<file path="src/rtl/code_detonator_ctrl_pkg.sv">
// Shared types and helpers for the keypad code detonator controller.
package code_det_pkg;

   typedef enum logic [3:0] {
      ST_WAIT,
      ST_READY,
      ST_INPUT,
      ST_CHECK,
      ST_OK,
      ST_FIRE,
      ST_ERROR,
      ST_LOCK,
      ST_SETUP
   } state_e;

   localparam logic [9:0] NO_KEY = 10'h3FF;

   // Lowest active-low bit wins; callers only use the result for single-key patterns.
   function automatic logic [3:0] key_to_bcd(input logic [9:0] a);
      logic [3:0] d;
      d = 4'd0;
      for (int i = 9; i >= 0; i--) begin
         if (!a[i]) d = 4'(i);
      end
      return d;
   endfunction

endpackage

</file>
<file path="src/rtl/code_detonator_ctrl_key_event.sv">
// Keypad edge detector: one pulse per fresh single-key press, multi-key patterns rejected.
module key_event
   import code_det_pkg::*;
(
   input  logic       clk,
   input  logic       rst,
   input  logic [9:0] a_i,
   output logic       key_valid_o,
   output logic [3:0] digit_o
);

   logic [9:0] prev_q;
   logic       single_key;

   always_ff @(posedge clk or negedge rst) begin
      if (!rst) prev_q <= NO_KEY;
      else      prev_q <= a_i;
   end

   assign single_key  = ($countones(~a_i) == 1);
   assign key_valid_o = single_key && (prev_q == NO_KEY);
   assign digit_o     = key_to_bcd(a_i);

endmodule

</file>
<file path="src/rtl/code_detonator_ctrl.sv">
// Code entry / authentication / fire controller with retry lockout and runtime code change.
module code_detonator_ctrl
   import code_det_pkg::*;
#(
   parameter int                 DIGITS      = 4,
   parameter logic [4*DIGITS-1:0] INIT_CODE  = 16'h2580,
   parameter int                 MAX_TRIES   = 3,
   parameter int                 LOCK_CYCLES = 1000,
   parameter int                 FIRE_CYCLES = 50
) (
   input  logic                           clk,
   input  logic                           rst,
   input  logic                           wait_t,
   input  logic                           setup,
   input  logic                           ready,
   input  logic                           fire,
   input  logic                           sure,
   input  logic [9:0]                     A,
   output logic                           lt,
   output logic                           bt,
   output logic                           rt,
   output logic                           lb,
   output logic [3:0]                     m_disp,
   output logic [$clog2(MAX_TRIES+1)-1:0] tries_left,
   output logic                           locked
);

   localparam int CW    = 4 * DIGITS;
   localparam int NW    = $clog2(DIGITS + 1);
   localparam int TW    = $clog2(MAX_TRIES + 1);
   localparam int MAXC  = (LOCK_CYCLES > FIRE_CYCLES) ? LOCK_CYCLES : FIRE_CYCLES;
   localparam int CNTW  = $clog2(MAXC + 1);

   state_e          state_q, state_d;
   logic [CW-1:0]   code_q, code_d;
   logic [CW-1:0]   entry_q, entry_d;
   logic [NW-1:0]   count_q, count_d;
   logic [TW-1:0]   tries_q, tries_d;
   logic [CNTW-1:0] timer_q, timer_d;
   logic [3:0]      disp_q, disp_d;
   logic            lt_q, bt_q, rt_q, lb_q, locked_q;

   logic            key_valid;
   logic [3:0]      key_digit;
   logic            accept;
   logic            full;

   key_event u_key_event (
      .clk         (clk),
      .rst         (rst),
      .a_i         (A),
      .key_valid_o (key_valid),
      .digit_o     (key_digit)
   );

   assign full = (count_q == NW'(DIGITS));

   always_comb begin
      state_d = state_q;
      code_d  = code_q;
      entry_d = entry_q;
      count_d = count_q;
      tries_d = tries_q;
      timer_d = timer_q;
      disp_d  = disp_q;
      accept  = 1'b0;

      case (state_q)
         ST_WAIT: begin
            if (fire)       state_d = ST_ERROR;
            else if (ready) state_d = ST_READY;
         end
         ST_READY: begin
            if (fire || sure)   state_d = ST_ERROR;
            else if (wait_t)    state_d = ST_WAIT;
            else if (key_valid) begin
               accept  = 1'b1;
               state_d = ST_INPUT;
            end
         end
         ST_INPUT: begin
            if (fire)           state_d = ST_ERROR;
            else if (wait_t)    state_d = ST_WAIT;
            else if (sure)      state_d = full ? ST_CHECK : ST_ERROR;
            else if (key_valid) begin
               if (full) state_d = ST_ERROR;
               else      accept  = 1'b1;
            end
         end
         ST_CHECK: begin
            if (entry_q == code_q) begin
               state_d = ST_OK;
               tries_d = TW'(MAX_TRIES);
            end else begin
               tries_d = tries_q - 1'b1;
               if (tries_q <= TW'(1)) begin
                  state_d = ST_LOCK;
                  timer_d = CNTW'(LOCK_CYCLES - 1);
               end else begin
                  state_d = ST_ERROR;
               end
            end
         end
         ST_ERROR: begin
            if (wait_t) state_d = ST_WAIT;
         end
         ST_OK: begin
            if (fire) begin
               state_d = ST_FIRE;
               timer_d = CNTW'(FIRE_CYCLES - 1);
            end else if (wait_t) begin
               state_d = ST_WAIT;
            end else if (setup) begin
               state_d = ST_SETUP;
            end
         end
         ST_SETUP: begin
            if (fire || wait_t) begin
               state_d = ST_WAIT;
            end else if (sure) begin
               if (full) begin
                  code_d  = entry_q;
                  state_d = ST_WAIT;
               end else begin
                  state_d = ST_ERROR;
               end
            end else if (key_valid) begin
               if (full) state_d = ST_ERROR;
               else      accept  = 1'b1;
            end
         end
         ST_FIRE: begin
            if (timer_q == '0) state_d = ST_WAIT;
            else               timer_d = timer_q - 1'b1;
         end
         ST_LOCK: begin
            if (timer_q == '0) begin
               state_d = ST_WAIT;
               tries_d = TW'(MAX_TRIES);
            end else begin
               timer_d = timer_q - 1'b1;
            end
         end
         default: state_d = ST_WAIT;
      endcase

      // Shift in the new digit; the cast drops the oldest digit off the top.
      if (accept) begin
         entry_d = CW'({entry_q, key_digit});
         count_d = count_q + 1'b1;
         disp_d  = key_digit;
      end

      if (((state_d == ST_READY || state_d == ST_SETUP) && state_d != state_q) ||
          state_q == ST_ERROR) begin
         entry_d = '0;
         count_d = '0;
      end
   end

   always_ff @(posedge clk or negedge rst) begin
      if (!rst) begin
         state_q  <= ST_WAIT;
         code_q   <= INIT_CODE;
         entry_q  <= '0;
         count_q  <= '0;
         tries_q  <= TW'(MAX_TRIES);
         timer_q  <= '0;
         disp_q   <= 4'd0;
         lt_q     <= 1'b0;
         bt_q     <= 1'b0;
         rt_q     <= 1'b0;
         lb_q     <= 1'b0;
         locked_q <= 1'b0;
      end else begin
         state_q  <= state_d;
         code_q   <= code_d;
         entry_q  <= entry_d;
         count_q  <= count_d;
         tries_q  <= tries_d;
         timer_q  <= timer_d;
         disp_q   <= disp_d;
         lt_q     <= (state_q == ST_READY) || (state_q == ST_INPUT) || (state_q == ST_SETUP);
         bt_q     <= (state_q == ST_ERROR) || (state_q == ST_LOCK);
         rt_q     <= (state_q == ST_OK);
         lb_q     <= (state_q == ST_FIRE);
         locked_q <= (state_q == ST_LOCK);
      end
   end

   assign lt         = lt_q;
   assign bt         = bt_q;
   assign rt         = rt_q;
   assign lb         = lb_q;
   assign locked     = locked_q;
   assign m_disp     = disp_q;
   assign tries_left = tries_q;

endmodule
</file>
<file path="config.mk">
export PLATFORM = ihp-sg13g2
export DESIGN_NAME = code_detonator_ctrl
export DESIGN_NICKNAME = d
export VERILOG_FILES = /design/src/rtl/code_detonator_ctrl_pkg.sv /design/src/rtl/code_detonator_ctrl_key_event.sv /design/src/rtl/code_detonator_ctrl.sv
export SDC_FILE = /design/constraint.sdc
export NUM_CORES = 1
export LEC_CHECK = 0
export BUFFER_PORTS_ARGS = -buffer_cell sg13g2_buf_2
export CORE_UTILIZATION = 31
export CTS_BUF_LIST = sg13g2_buf_8 sg13g2_buf_16
export CTS_CLUSTER_SIZE = 5
export DETAILED_ROUTE_END_ITERATION = 8
export SLEW_MARGIN = 20
export SYNTH_ARGS = -nofsm -noshare
export SYNTH_HDL_FRONTEND = slang
export SYNTH_SLANG_ARGS = --single-unit
</file>
<file path="constraint.sdc">
create_clock -name clk -period 1.3 [get_ports clk]
set_input_delay 0.065 -clock clk [delete_from_list [all_inputs] [get_ports clk]]
set_output_delay 0.065 -clock clk [all_outputs]
set_load 0.02 [all_outputs]
</file>
==> run_results.csv, run 1 <==
group,metric,value,unit
status,status,"finished with violations",
status,violations,"max-fanout violations, negative setup slack",
placement,io_buffers,27,
die,die-area,0.0323,sq mm
detailed_routing,drc,0,
timing,relSlewSlack,91.0,%
synthesis,synth_top_area_cell,"dfrbpq_1",
worst_setup_path,reg2reg_from,"u_key_event.prev_q[1]",
detailed_routing,antenna_left,0,
die,die_width,180,microns
synthesis,synth_top_cells_by_count,"70 x dfrbpq_1, 46 x nand2_1, 44 x a21oi_1",
placement,dp_cells,501,
cells_and_area,nNetsFinal,555,
timing,fmax,0.748,GHz
global_route,grt_max_degree,17,
synthesis,ys_types,31,
global_route,grt_usage,5.53,%
timing,setup_tns,-0.0680,ns
clock_tree,clock_sinks,70,
cells_and_area,fin_area,0.00889,sq mm
power_and_ir_drop,p_leak,774,nW
flow_run,drv_cap,0,
synthesis,synth_most_common_cell,"dfrbpq_1",
clock_tree,cts_max_level,4,
synthesis,synth_flop_cell,"dfrbpq_1",
synthesis,avgSynthCellArea,16.7,sq um
timing,min_period,1.34,ns
synthesis,synth_area_leaders,"dfrbpq_1 53%, a21oi_1 6.1%, nand2_1 5.1%, xnor2_1 4.5%, mux2_1 4.2%",
die,core_area,0.0202,sq mm
cells_and_area,n_fill_cell,1194,
placement,globalplace.congestion,0.491,
clock_tree,clockBufferDepth,2,
die,die_y,180,microns
worst_setup_path,critPathRequiredTime,1.48,ns
detailed_routing,drt-total-wl,12600,microns
worst_setup_path,critPathKind,"input port to flip-flop",
clock_tree,clkTransAtPathRegs,0.03,ns
cells_and_area,drive_above_1_share,23.4,%
timing,whs,0.0185,ns
timing,finalSetupViolCount,6,
timing,skew,0.0167,ns
worst_setup_path,reg2reg_to,"count_q[2]",
timing,timing.final.hold_violations,0,
clock_tree,cts_buffers,17,
clock_tree,clk_latency,0.30,ns
die,nWellTaps,0,
synthesis,synth_nets,407,
timing,drv_fanout,1,
timing,tightest_slew,0.226,ns
detailed_routing,vias,3213,
global_route,grt_pass1_vias,3424,
placement,dpl-instance-area,0.00745,sq mm
die,io_pins,28,
synthesis,synth_seq_cells,70,
cells_and_area,final_util,44.0,%
worst_setup_path,r2r_slack,-0.03,ns
worst_setup_path,cp-end-kind,"flip-flop",
synthesis,yosysSeqAreaShare,52.8,%
cells_and_area,synthToLayoutAreaGrowth,36.8,%
clock_tree,cts_tree,"done",
timing,finalMaxSlewViolations,0,
global_route,grt_pass1_wl,20700,microns
die,initial_core_util,32.2,%
timing,rsz0062_at_grt,"yes",
worst_setup_path,startpoint_type,"input port",
timing,fin_crit_sh,103,%
global_route,antenna_found_initial,0,
detailed_routing,dr.first_iter.drc_count,146,
synthesis,synth_cells,390,
detailed_routing,viasPerCell,5.88,
worst_setup_path,cp_max_fo,6,
power_and_ir_drop,irDropWorstVdd,0.0110,V
worst_setup_path,reg2reg_depth,7,
cells_and_area,final_cells,546,
synthesis,yosysWarnings,1,
timing,timing.final.ws_setup,-0.0363,ns
placement,hpwlAfterDp,9320,microns
worst_setup_path,worstPathArrival,1.52,ns
clock_tree,cts_root_buffer,"buf_8",
global_route,grt_overflow_total,0,
cells_and_area,diodes,0,
detailed_routing,dr.pass1.iters,4,
power_and_ir_drop,cellPowerDensity,642,mW/mm^2
synthesis,synth_top_area_share,52.8,%
synthesis,syn_area,0.00650,sq mm
min_path,hold_class,"input port to async pin",
detailed_routing,wl_per_cell,23.1,microns
die,placement_rows,37,
[layer usage]
layer / global-route usage [%] / vias to the layer above / wire length (microns)
Metal1: - / 1708 / -
Metal5: 0 / - / 0
Metal2: 13.4 / 1451 / 6670
Metal4: 0.0280 / 0 / 304
Metal3: 9.11 / 54 / 5660
[metrics by stage]
step | setup WS [ns] | power [W]
after floorplan | -0.0245 | 0.00297
final | -0.0363 | 0.00570
after global routing | -0.127 | 0.00585
after CTS | -0.0378 | 0.00573
after global placement | -0.109 | 0.00306
after detailed placement | -0.150 | 0.00306
[repair_timing]
action | in CTS | in global routing
pin swaps | 16 | 35
hold endpoints to repair | 9 | 0
setup endpoints to repair | 47 | 53
setup buffers | 4 | 7
resized for setup | 16 | 57
hold buffers | 9 | 0
[power breakdown]
group | switching (W) | total [W] | internal [W]
clock network | 0.000776 | 0.00264 | 0.00186
logic | 0.0000925 | 0.000166 | 0.0000738
registers | 0.00000667 | 0.00290 | 0.00289
total | 0.000876 | 0.00570 | 0.00482
[critical path, stage by stage]
cell	delay [ns]
dlygate4sd3_1	0.36
buf_2	0.11
xnor2_1	0.11
xor2_1	0.15
mux2_1	0.16
and4_2	0.23
buf_8	0.10
nand3_1	0.09
mux2_1	0.15
[cell families after synthesis]
family | Yosys count | share of synthesized area (%)
simple gates | 161 | 22.3
compound gates | 74 | 10.8
mux | 15 | 4.19
flops | 70 | 52.8
buf+inv | 45 | 4.30
xor+xnor | 25 | 5.59
[worst max path at each step]
stage / from / end / depth (start not counted)
global route: entry_q[15] / timer_q[7] / 7
finish: A[7] / count_q[2] / 9
detailed placement: u_key_event.prev_q[2] / entry_q[15] / 7
global placement: u_key_event.prev_q[9] / entry_q[5] / 7
floorplan: timer_q[3] / state_q[0] / 6
CTS: code_q[15] / timer_q[7] / 7
[sequential cells by signal, indices dropped and copies added (netlist names), 2 cells and up]
register,flops
state_q,4
u_key_event.prev_q,10
timer_q,10
tries_left,2
code_q,16
entry_q,16
m_disp,4
count_q,3
[final cells by class]
type / count / area, sq um / share of cell area, %
Timing Repair Buffer: 142 / 1440 / 16.1
Multi-Input combinational cell: 275 / 3030 / 34.1
Sequential cell: 70 / 3440 / 38.7
Inverter: 32 / 174 / 1.96
Clock buffer: 17 / 749 / 8.43
Clock inverter: 10 / 54.4 / 0.612
[cells in the final DEF (no fill, tap or decap), drive strengths merged]
| cell type | n |
|---|---|
| a21oi | 44 |
| dlygate4sd3 | 9 |
| dfrbpq | 70 |
| mux2 | 15 |
| a21o | 2 |
| a221oi | 3 |
| xor2 | 5 |
| or4 | 2 |
| or3 | 4 |
| nand4 | 15 |
| and4 | 2 |
| nor3 | 8 |
| and3 | 2 |
| xnor2 | 20 |
| or2 | 9 |
| nand3b | 5 |
| and2 | 6 |
| nor2 | 25 |
| nor2b | 7 |
| nor4 | 9 |
| inv | 42 |
| nand2b | 5 |
| nand3 | 16 |
| nand2 | 46 |
| o21ai | 21 |
| a22oi | 4 |
| buf | 150 |
No activity file was read; power rests on OpenSTA's default activity.
==> run 2: changes to the inputs <==
- CORE_MARGIN: unset -> 25
==> run 2 against run 1 <==
The flow still finishes with violations (max-fanout violations, negative setup slack). Die area grew 17%. Clock power is essentially flat. Power is essentially flat. Critical path depth shrank 2. Worst setup slack gained 0.0098 ns. Global-route usage shrank 0.87 points. Non-clock buffer count shrank 1. Clock-buffer cell count is the same. Via count grew 1.3%. Cell count shrank 0.18%. Hold slack gained 0.00064 ns. Largest cell class unchanged. Largest power group unchanged.
==> run_results.csv, run 2 (synthesis results as in run 1) <==
group,metric,value,unit
cells_and_area,drive_above_1_share,21.5,%
timing,fin_crit_sh,102,%
cells_and_area,nNetsFinal,554,
global_route,grt_max_degree,17,
worst_setup_path,crit_top_cell,"nor4_2",
timing,skew,0.00333,ns
die,nWellTaps,0,
worst_setup_path,crit_buf_inv,1,
cells_and_area,fin_area,0.00875,sq mm
timing,min_period,1.33,ns
timing,drv_fanout,1,
timing,timing.final.hold_violations,0,
status,status,"finished with violations",
cells_and_area,n_fill_cell,1208,
worst_setup_path,path_cells,"nor4_2 -> nand4_1 -> nor4_2 -> and4_2 -> buf_1 -> nand3_1 -> mux2_1",
detailed_routing,antenna_left,0,
cells_and_area,reg_top3,"code_q x16, entry_q x16",
power_and_ir_drop,power,0.00571,W
clock_tree,clk_latency,0.29,ns
detailed_routing,dr.pass1.iters,4,
clock_tree,cts_max_level,4,
worst_setup_path,slowest_stage,"and4_2",
worst_setup_path,cp-end-kind,"flip-flop",
die,die_y,195,microns
worst_setup_path,worstPathArrival,1.50,ns
worst_setup_path,cp_top_family,"simple AND/OR/NAND/NOR gates",
placement,hpwlAfterDp,9680,microns
power_and_ir_drop,p_leak,774,nW
cells_and_area,diodes,0,
flow_run,drv_cap,0,
min_path,hold_class,"input port to flip-flop",
timing,fmax,0.754,GHz
detailed_routing,metal3WireLength,5810,microns
timing,finalSetupViolCount,10,
worst_setup_path,cpPeakStageDelay,0.24,ns
die,die_width,195,microns
die,placement_rows,37,
detailed_routing,viasPerCell,5.97,
clock_tree,clockBufferDepth,2,
detailed_routing,vias,3255,
detailed_routing,routedLengthmetal2,6990,microns
clock_tree,clock_sinks,70,
power_and_ir_drop,irDropWorstVdd,0.00724,V
global_route,grt_pass1_wl,20900,microns
cells_and_area,final_cell_mix,"80 x buf_1, 60 x dfrbpq_1, 42 x inv_1",
timing,timing.final.ws_setup,-0.0265,ns
power_and_ir_drop,cellPowerDensity,652,mW/mm^2
detailed_routing,dr.first_iter.drc_count,201,
clock_tree,cts_root_buffer,"buf_8",
die,initial_core_util,32.3,%
clock_tree,cts_buffers,17,
worst_setup_path,cp_max_fo,4,
placement,globalplace.congestion,0.467,
status,violations,"max-fanout violations, negative setup slack",
global_route,grt_pass1_vias,3319,
worst_setup_path,critPathRequiredTime,1.47,ns
detailed_routing,wl_metal4,182,microns
cells_and_area,mostFrequentLayoutCell,"buf_1",
global_route,antenna_found_initial,0,
detailed_routing,wl_per_cell,23.8,microns
global_route,grt_usage,4.66,%
timing,tightest_slew,0.248,ns
global_route,grt_overflow_total,0,
die,die-area,0.0379,sq mm
placement,dpl-instance-area,0.00739,sq mm
cells_and_area,synthToLayoutAreaGrowth,34.7,%
timing,rsz0062_at_grt,"yes",
placement,io_buffers,27,
worst_setup_path,critPathKind,"flip-flop to flip-flop",
timing,finalMaxSlewViolations,0,
clock_tree,clkTransAtPathRegs,0.03,ns
die,io_pins,28,
die,core_area,0.0201,sq mm
clock_tree,cts_tree,"done",
worst_setup_path,startpoint_type,"flip-flop",
timing,relSlewSlack,90.1,%
detailed_routing,drt-total-wl,13000,microns
detailed_routing,drc,0,
run 2: cell count changes in the layout (fill, tap and decap cells not counted), moves of 3 or more:
| cell | delta |
|---|---|
| dfrbpq_2 | +4 |
| buf_4 | +3 |
| a21oi_1 | +7 |
| dfrbpq_1 | -4 |
| a21oi_2 | -7 |
| nand2_2 | -6 |
| nand2_1 | +6 |
| buf_2 | -3 |
run 2: final timing paths:
path	from	endpoint	slack, ns	cells past startpoint
min	A[4]	u_key_event.prev_q[4]	0.02	3
max	u_key_event.prev_q[2]	count_q[2]	-0.03	7
max in group asynchronous	rst	entry_q[4]	0.43	4
min reg2reg	m_disp[3]	m_disp[3]	0.30	2
max reg2reg	u_key_event.prev_q[2]	count_q[2]	-0.03	7
min in group asynchronous	rst	rt	0.37	2
run 2: power by group:
group | total (W) | switching [W] | internal (W)
Sequential | 0.00290 | 0.00000621 | 0.00289
Clock | 0.00264 | 0.000781 | 0.00186
Combinational | 0.000166 | 0.0000931 | 0.0000728
run 2: worst register-to-register path, stage delays in order (launching register included):
cell and delay (ns):
dfrbpq_2 0.18, nor4_2 0.14, nand4_1 0.14, nor4_2 0.18, and4_2 0.24, buf_1 0.10
nand3_1 0.08, mux2_1 0.14
run 2: timing repair:
action,CTS,global route
endpoints found under the setup margin,42,53
gates resized for setup,18,46
setup buffers,1,9
hold buffers,7,1
gates cloned,0,0
hold endpoints to repair,7,1
pin swaps,12,26
run 2: final cells by class:
class,count,area [sq um],share of cell area [%]
Sequential cell,70,3450,39.4
Multi-Input combinational cell,275,2970,33.9
Timing Repair Buffer,141,1360,15.5
Clock buffer,17,749,8.56
Inverter,32,174,1.99
Clock inverter,10,54.4,0.622
run 2: through the flow:
| stage | cells | hold WS, ns | utilization, % | setup TNS [ns] | worst slack (ns) |
|---|---|---|---|---|---|
| finish | 545 | 0.0192 | 43.5 | -0.135 | -0.0265 |
| global route | 545 | 0.0143 | 43.5 | -4.00 | -0.136 |
| CTS | 536 | 0.00114 | 41.9 | -0.126 | -0.0395 |
| detailed placement | 501 | 0.212 | 36.7 | -3.19 | -0.173 |
| global placement | 501 | 0.212 | 36.7 | -2.21 | -0.119 |
| floorplan | 390 | 0.116 | - | -0.0245 | -0.0245 |
run 2: layer usage:
metal | global-route usage, % | part of all wire [%] | vias up
Metal1 | - | - | 1713
Metal2 | 11.6 | 54 | 1481
Metal3 | 7.46 | 45 | 61
Metal4 | 0.0457 | 1.4 | 0
Metal5 | 0 | 0 | -
==> run 3: changes to the inputs <==
- ABC_AREA: unset -> 1
==> run 3 against run 2 <==
The flow still finishes with violations (max-fanout violations, negative setup slack). Sequential share of layout area shrank 5.6 points. Largest power group unchanged. Combinational power rose to 13 times the previous value. Clock power is essentially flat. Critical path type unchanged. Synthesized cell count grew 25%. Worst setup slack lost 0.46 ns.
==> run_results.csv, run 3 <==
group,metric,value,unit
timing,rsz0062_at_grt,"yes",
status,violations,"max-fanout violations, negative setup slack",
die,die_width,202,microns
timing,relSlewSlack,90.1,%
power_and_ir_drop,cellPowerDensity,814,mW/mm^2
synthesis,synth_top_area_share,48.1,%
status,status,"finished with violations",
die,io_pins,28,
cells_and_area,reg_top3,"code_q x16, entry_q x16",
placement,io_buffers,27,
synthesis,synth_top_cells_by_count,"89 x nand2_1, 70 x dfrbpq_1, 65 x inv_1",
synthesis,synth_seq_cells,70,
worst_setup_path,cp_max_fo,7,
die,die_y,202,microns
global_route,grt_max_degree,17,
detailed_routing,viasPerCell,5.37,
synthesis,yosysSeqAreaShare,48.1,%
placement,globalplace.congestion,0.469,
cells_and_area,diodes,0,
global_route,antenna_found_initial,0,
worst_setup_path,cpPeakStageDelay,0.18,ns
timing,fmax,0.559,GHz
power_and_ir_drop,power,0.00827,W
flow_run,drv_cap,0,
worst_setup_path,worstPathArrival,1.94,ns
clock_tree,cts_tree,"done",
detailed_routing,antenna_left,0,
worst_setup_path,cp-end-kind,"flip-flop",
cells_and_area,synthToLayoutAreaGrowth,42.6,%
worst_setup_path,critPathRequiredTime,1.46,ns
clock_tree,clockBufferDepth,2,
timing,min_period,1.79,ns
clock_tree,clock_sinks,70,
detailed_routing,dr.first_iter.drc_count,204,
power_and_ir_drop,p_leak,823,nW
cells_and_area,regArea,0.00343,sq mm
cells_and_area,nNetsFinal,755,
detailed_routing,drt-total-wl,15200,microns
global_route,grt_overflow_total,0,
timing,tightest_slew,0.248,ns
synthesis,syn_area,0.00712,sq mm
timing,skew,0.00361,ns
synthesis,synth_area_leaders,"dfrbpq_1 48%, nand2_1 9.1%, nor2_1 5.7%, inv_1 5.0%, o21ai_1 4.7%",
synthesis,synth_nets,506,
timing,timing.final.hold_violations,0,
clock_tree,clk_latency,0.29,ns
synthesis,avgSynthCellArea,14.6,sq um
synthesis,synth_top_area_cell,"dfrbpq_1",
power_and_ir_drop,irDropWorstVdd,0.0132,V
global_route,grt_usage,5.37,%
timing,finalMaxSlewViolations,0,
worst_setup_path,slowest_stage,"dfrbpq_2",
die,nWellTaps,0,
cells_and_area,mostFrequentLayoutCell,"buf_1",
cells_and_area,multi_input_comb_area,0.00335,sq mm
detailed_routing,vias,4003,
clock_tree,cts_root_buffer,"buf_8",
die,initial_core_util,32.1,%
global_route,grt_pass1_wl,25200,microns
worst_setup_path,path_cells,"nor2_2 -> nand3_1 -> nor3_2 -> nand3_1 -> nor3_2 -> nor2b_2 -> nor2_2 -> nand2_2 -> nor2_2 -> nand3_1 -> nand2_2 -> nand2_2 -> nor2b_2 -> nor2b_2 -> buf_8 -> nor3_1",
timing,timing.final.ws_setup,-0.489,ns
worst_setup_path,critPathKind,"flip-flop to flip-flop",
global_route,grt_pass1_vias,4156,
placement,dpl-instance-area,0.00876,sq mm
synthesis,ys_types,28,
min_path,hold_class,"input port to async pin",
clock_tree,cts_max_level,4,
clock_tree,cts_buffers,17,
worst_setup_path,startpoint_type,"flip-flop",
cells_and_area,final_cell_mix,"179 x buf_1, 79 x nand2_1, 72 x inv_1",
die,placement_rows,39,
timing,drv_fanout,1,
detailed_routing,drc,0,
placement,hpwlAfterDp,11200,microns
cells_and_area,drive_above_1_share,19.0,%
timing,finalSetupViolCount,34,
cells_and_area,fin_area,0.0102,sq mm
synthesis,synth_most_common_cell,"nand2_1",
synthesis,yosysWarnings,1,
die,die-area,0.0406,sq mm
synthesis,synth_cells,489,
die,core_area,0.0222,sq mm
detailed_routing,dr.pass1.iters,4,
cells_and_area,n_fill_cell,1317,
detailed_routing,wl_per_cell,20.4,microns
clock_tree,clkTransAtPathRegs,0.03,ns
synthesis,synth_flop_cell,"dfrbpq_1",
timing,fin_crit_sh,138,%
==> run 3: cell count changes in the layout (fill, tap and decap cells not counted), moves of 15 or more <==
cell / change
o21ai_1: +16
nor2_1: +22
nor3_2: +24
a21oi_1: -15
nand2_1: +44
buf_1: +99
inv_1: +30
==> run 3: metrics by stage <==
stage / util (%) / setup TNS [ns] / hold slack (ns) / worst slack (ns) / std cells
2_1_floorplan: - / -8.68 / 0.116 / -0.404 / 489
5_1_grt: 45.7 / -16.13 / 0.0175 / -0.609 / 746
3_5_place_dp: 39.4 / -11.63 / 0.268 / -0.498 / 689
4_1_cts: 45.6 / -13.20 / 0.000412 / -0.493 / 754
6_report: 45.7 / -12.05 / 0.0214 / -0.489 / 746
3_3_place_gp: 39.4 / -9.70 / 0.266 / -0.413 / 689
==> run 3: layout make-up <==
type                    instances  share of cell area (%)
flip-flops and latches         70                    33.8
inverters                      66                    3.71
multi-input cells             336                    32.9
clock inverters                10                   0.536
clock buffers                  17                    7.38
repair buffers                247                    21.7
==> run 3: path summary, 6_finish.rpt <==
path	startpoint	end	slack, ns	cells after the start
hold / removal	rst	u_key_event.prev_q[3]	0.02	1
hold reg to reg	m_disp[1]	m_disp[1]	0.31	1
min in group clk	A[4]	u_key_event.prev_q[4]	0.02	3
setup / recovery	timer_q[0]	entry_q[7]	-0.49	16
setup reg to reg	timer_q[0]	entry_q[7]	-0.49	16
max in group asynchronous	rst	code_q[14]	0.79	3
==> run 3: timing repair <==
item	in CTS	in global routing
setup buffers	51	8
hold buffers	8	0
resized for setup	40	19
setup endpoints to repair	38	48
endpoints found under the hold margin	8	0
pin swaps	18	14
==> run 3: cell families after synthesis <==
kind of cell	Yosys count	synth area share, %
AND/OR/NAND/NOR	233	28.0
buffers and inverters	83	7.59
AO/OA/AOI/OAI	73	9.93
flip-flops	70	48.1
XOR/XNOR	25	5.09
multiplexers	5	1.27
==> run 3: critical path: cells and delay by family, from the launching register on <==
| kind | cells | cell delay, ns |
|---|---|---|
| flip-flops | 1 | 0.18 |
| buffers and inverters | 1 | 0.10 |
| AND/OR/NAND/NOR | 15 | 1.34 |
==> run 3: routing by layer <==
| layer | wire [microns] | vias up | GRT usage, % |
|---|---|---|---|
| Metal1 | - | 2138 | - |
| Metal3 | 6040 | 100 | 7.76 |
| Metal4 | 493 | 0 | 0.111 |
| Metal2 | 8700 | 1765 | 14.3 |
| Metal5 | 0 | - | 0 |
==> run 3: power breakdown <==
part	switching, W	total [W]	internal [W]
Combinational	0.00125	0.00221	0.000964
Clock	0.000764	0.00263	0.00186
Sequential	0.000106	0.00343	0.00332
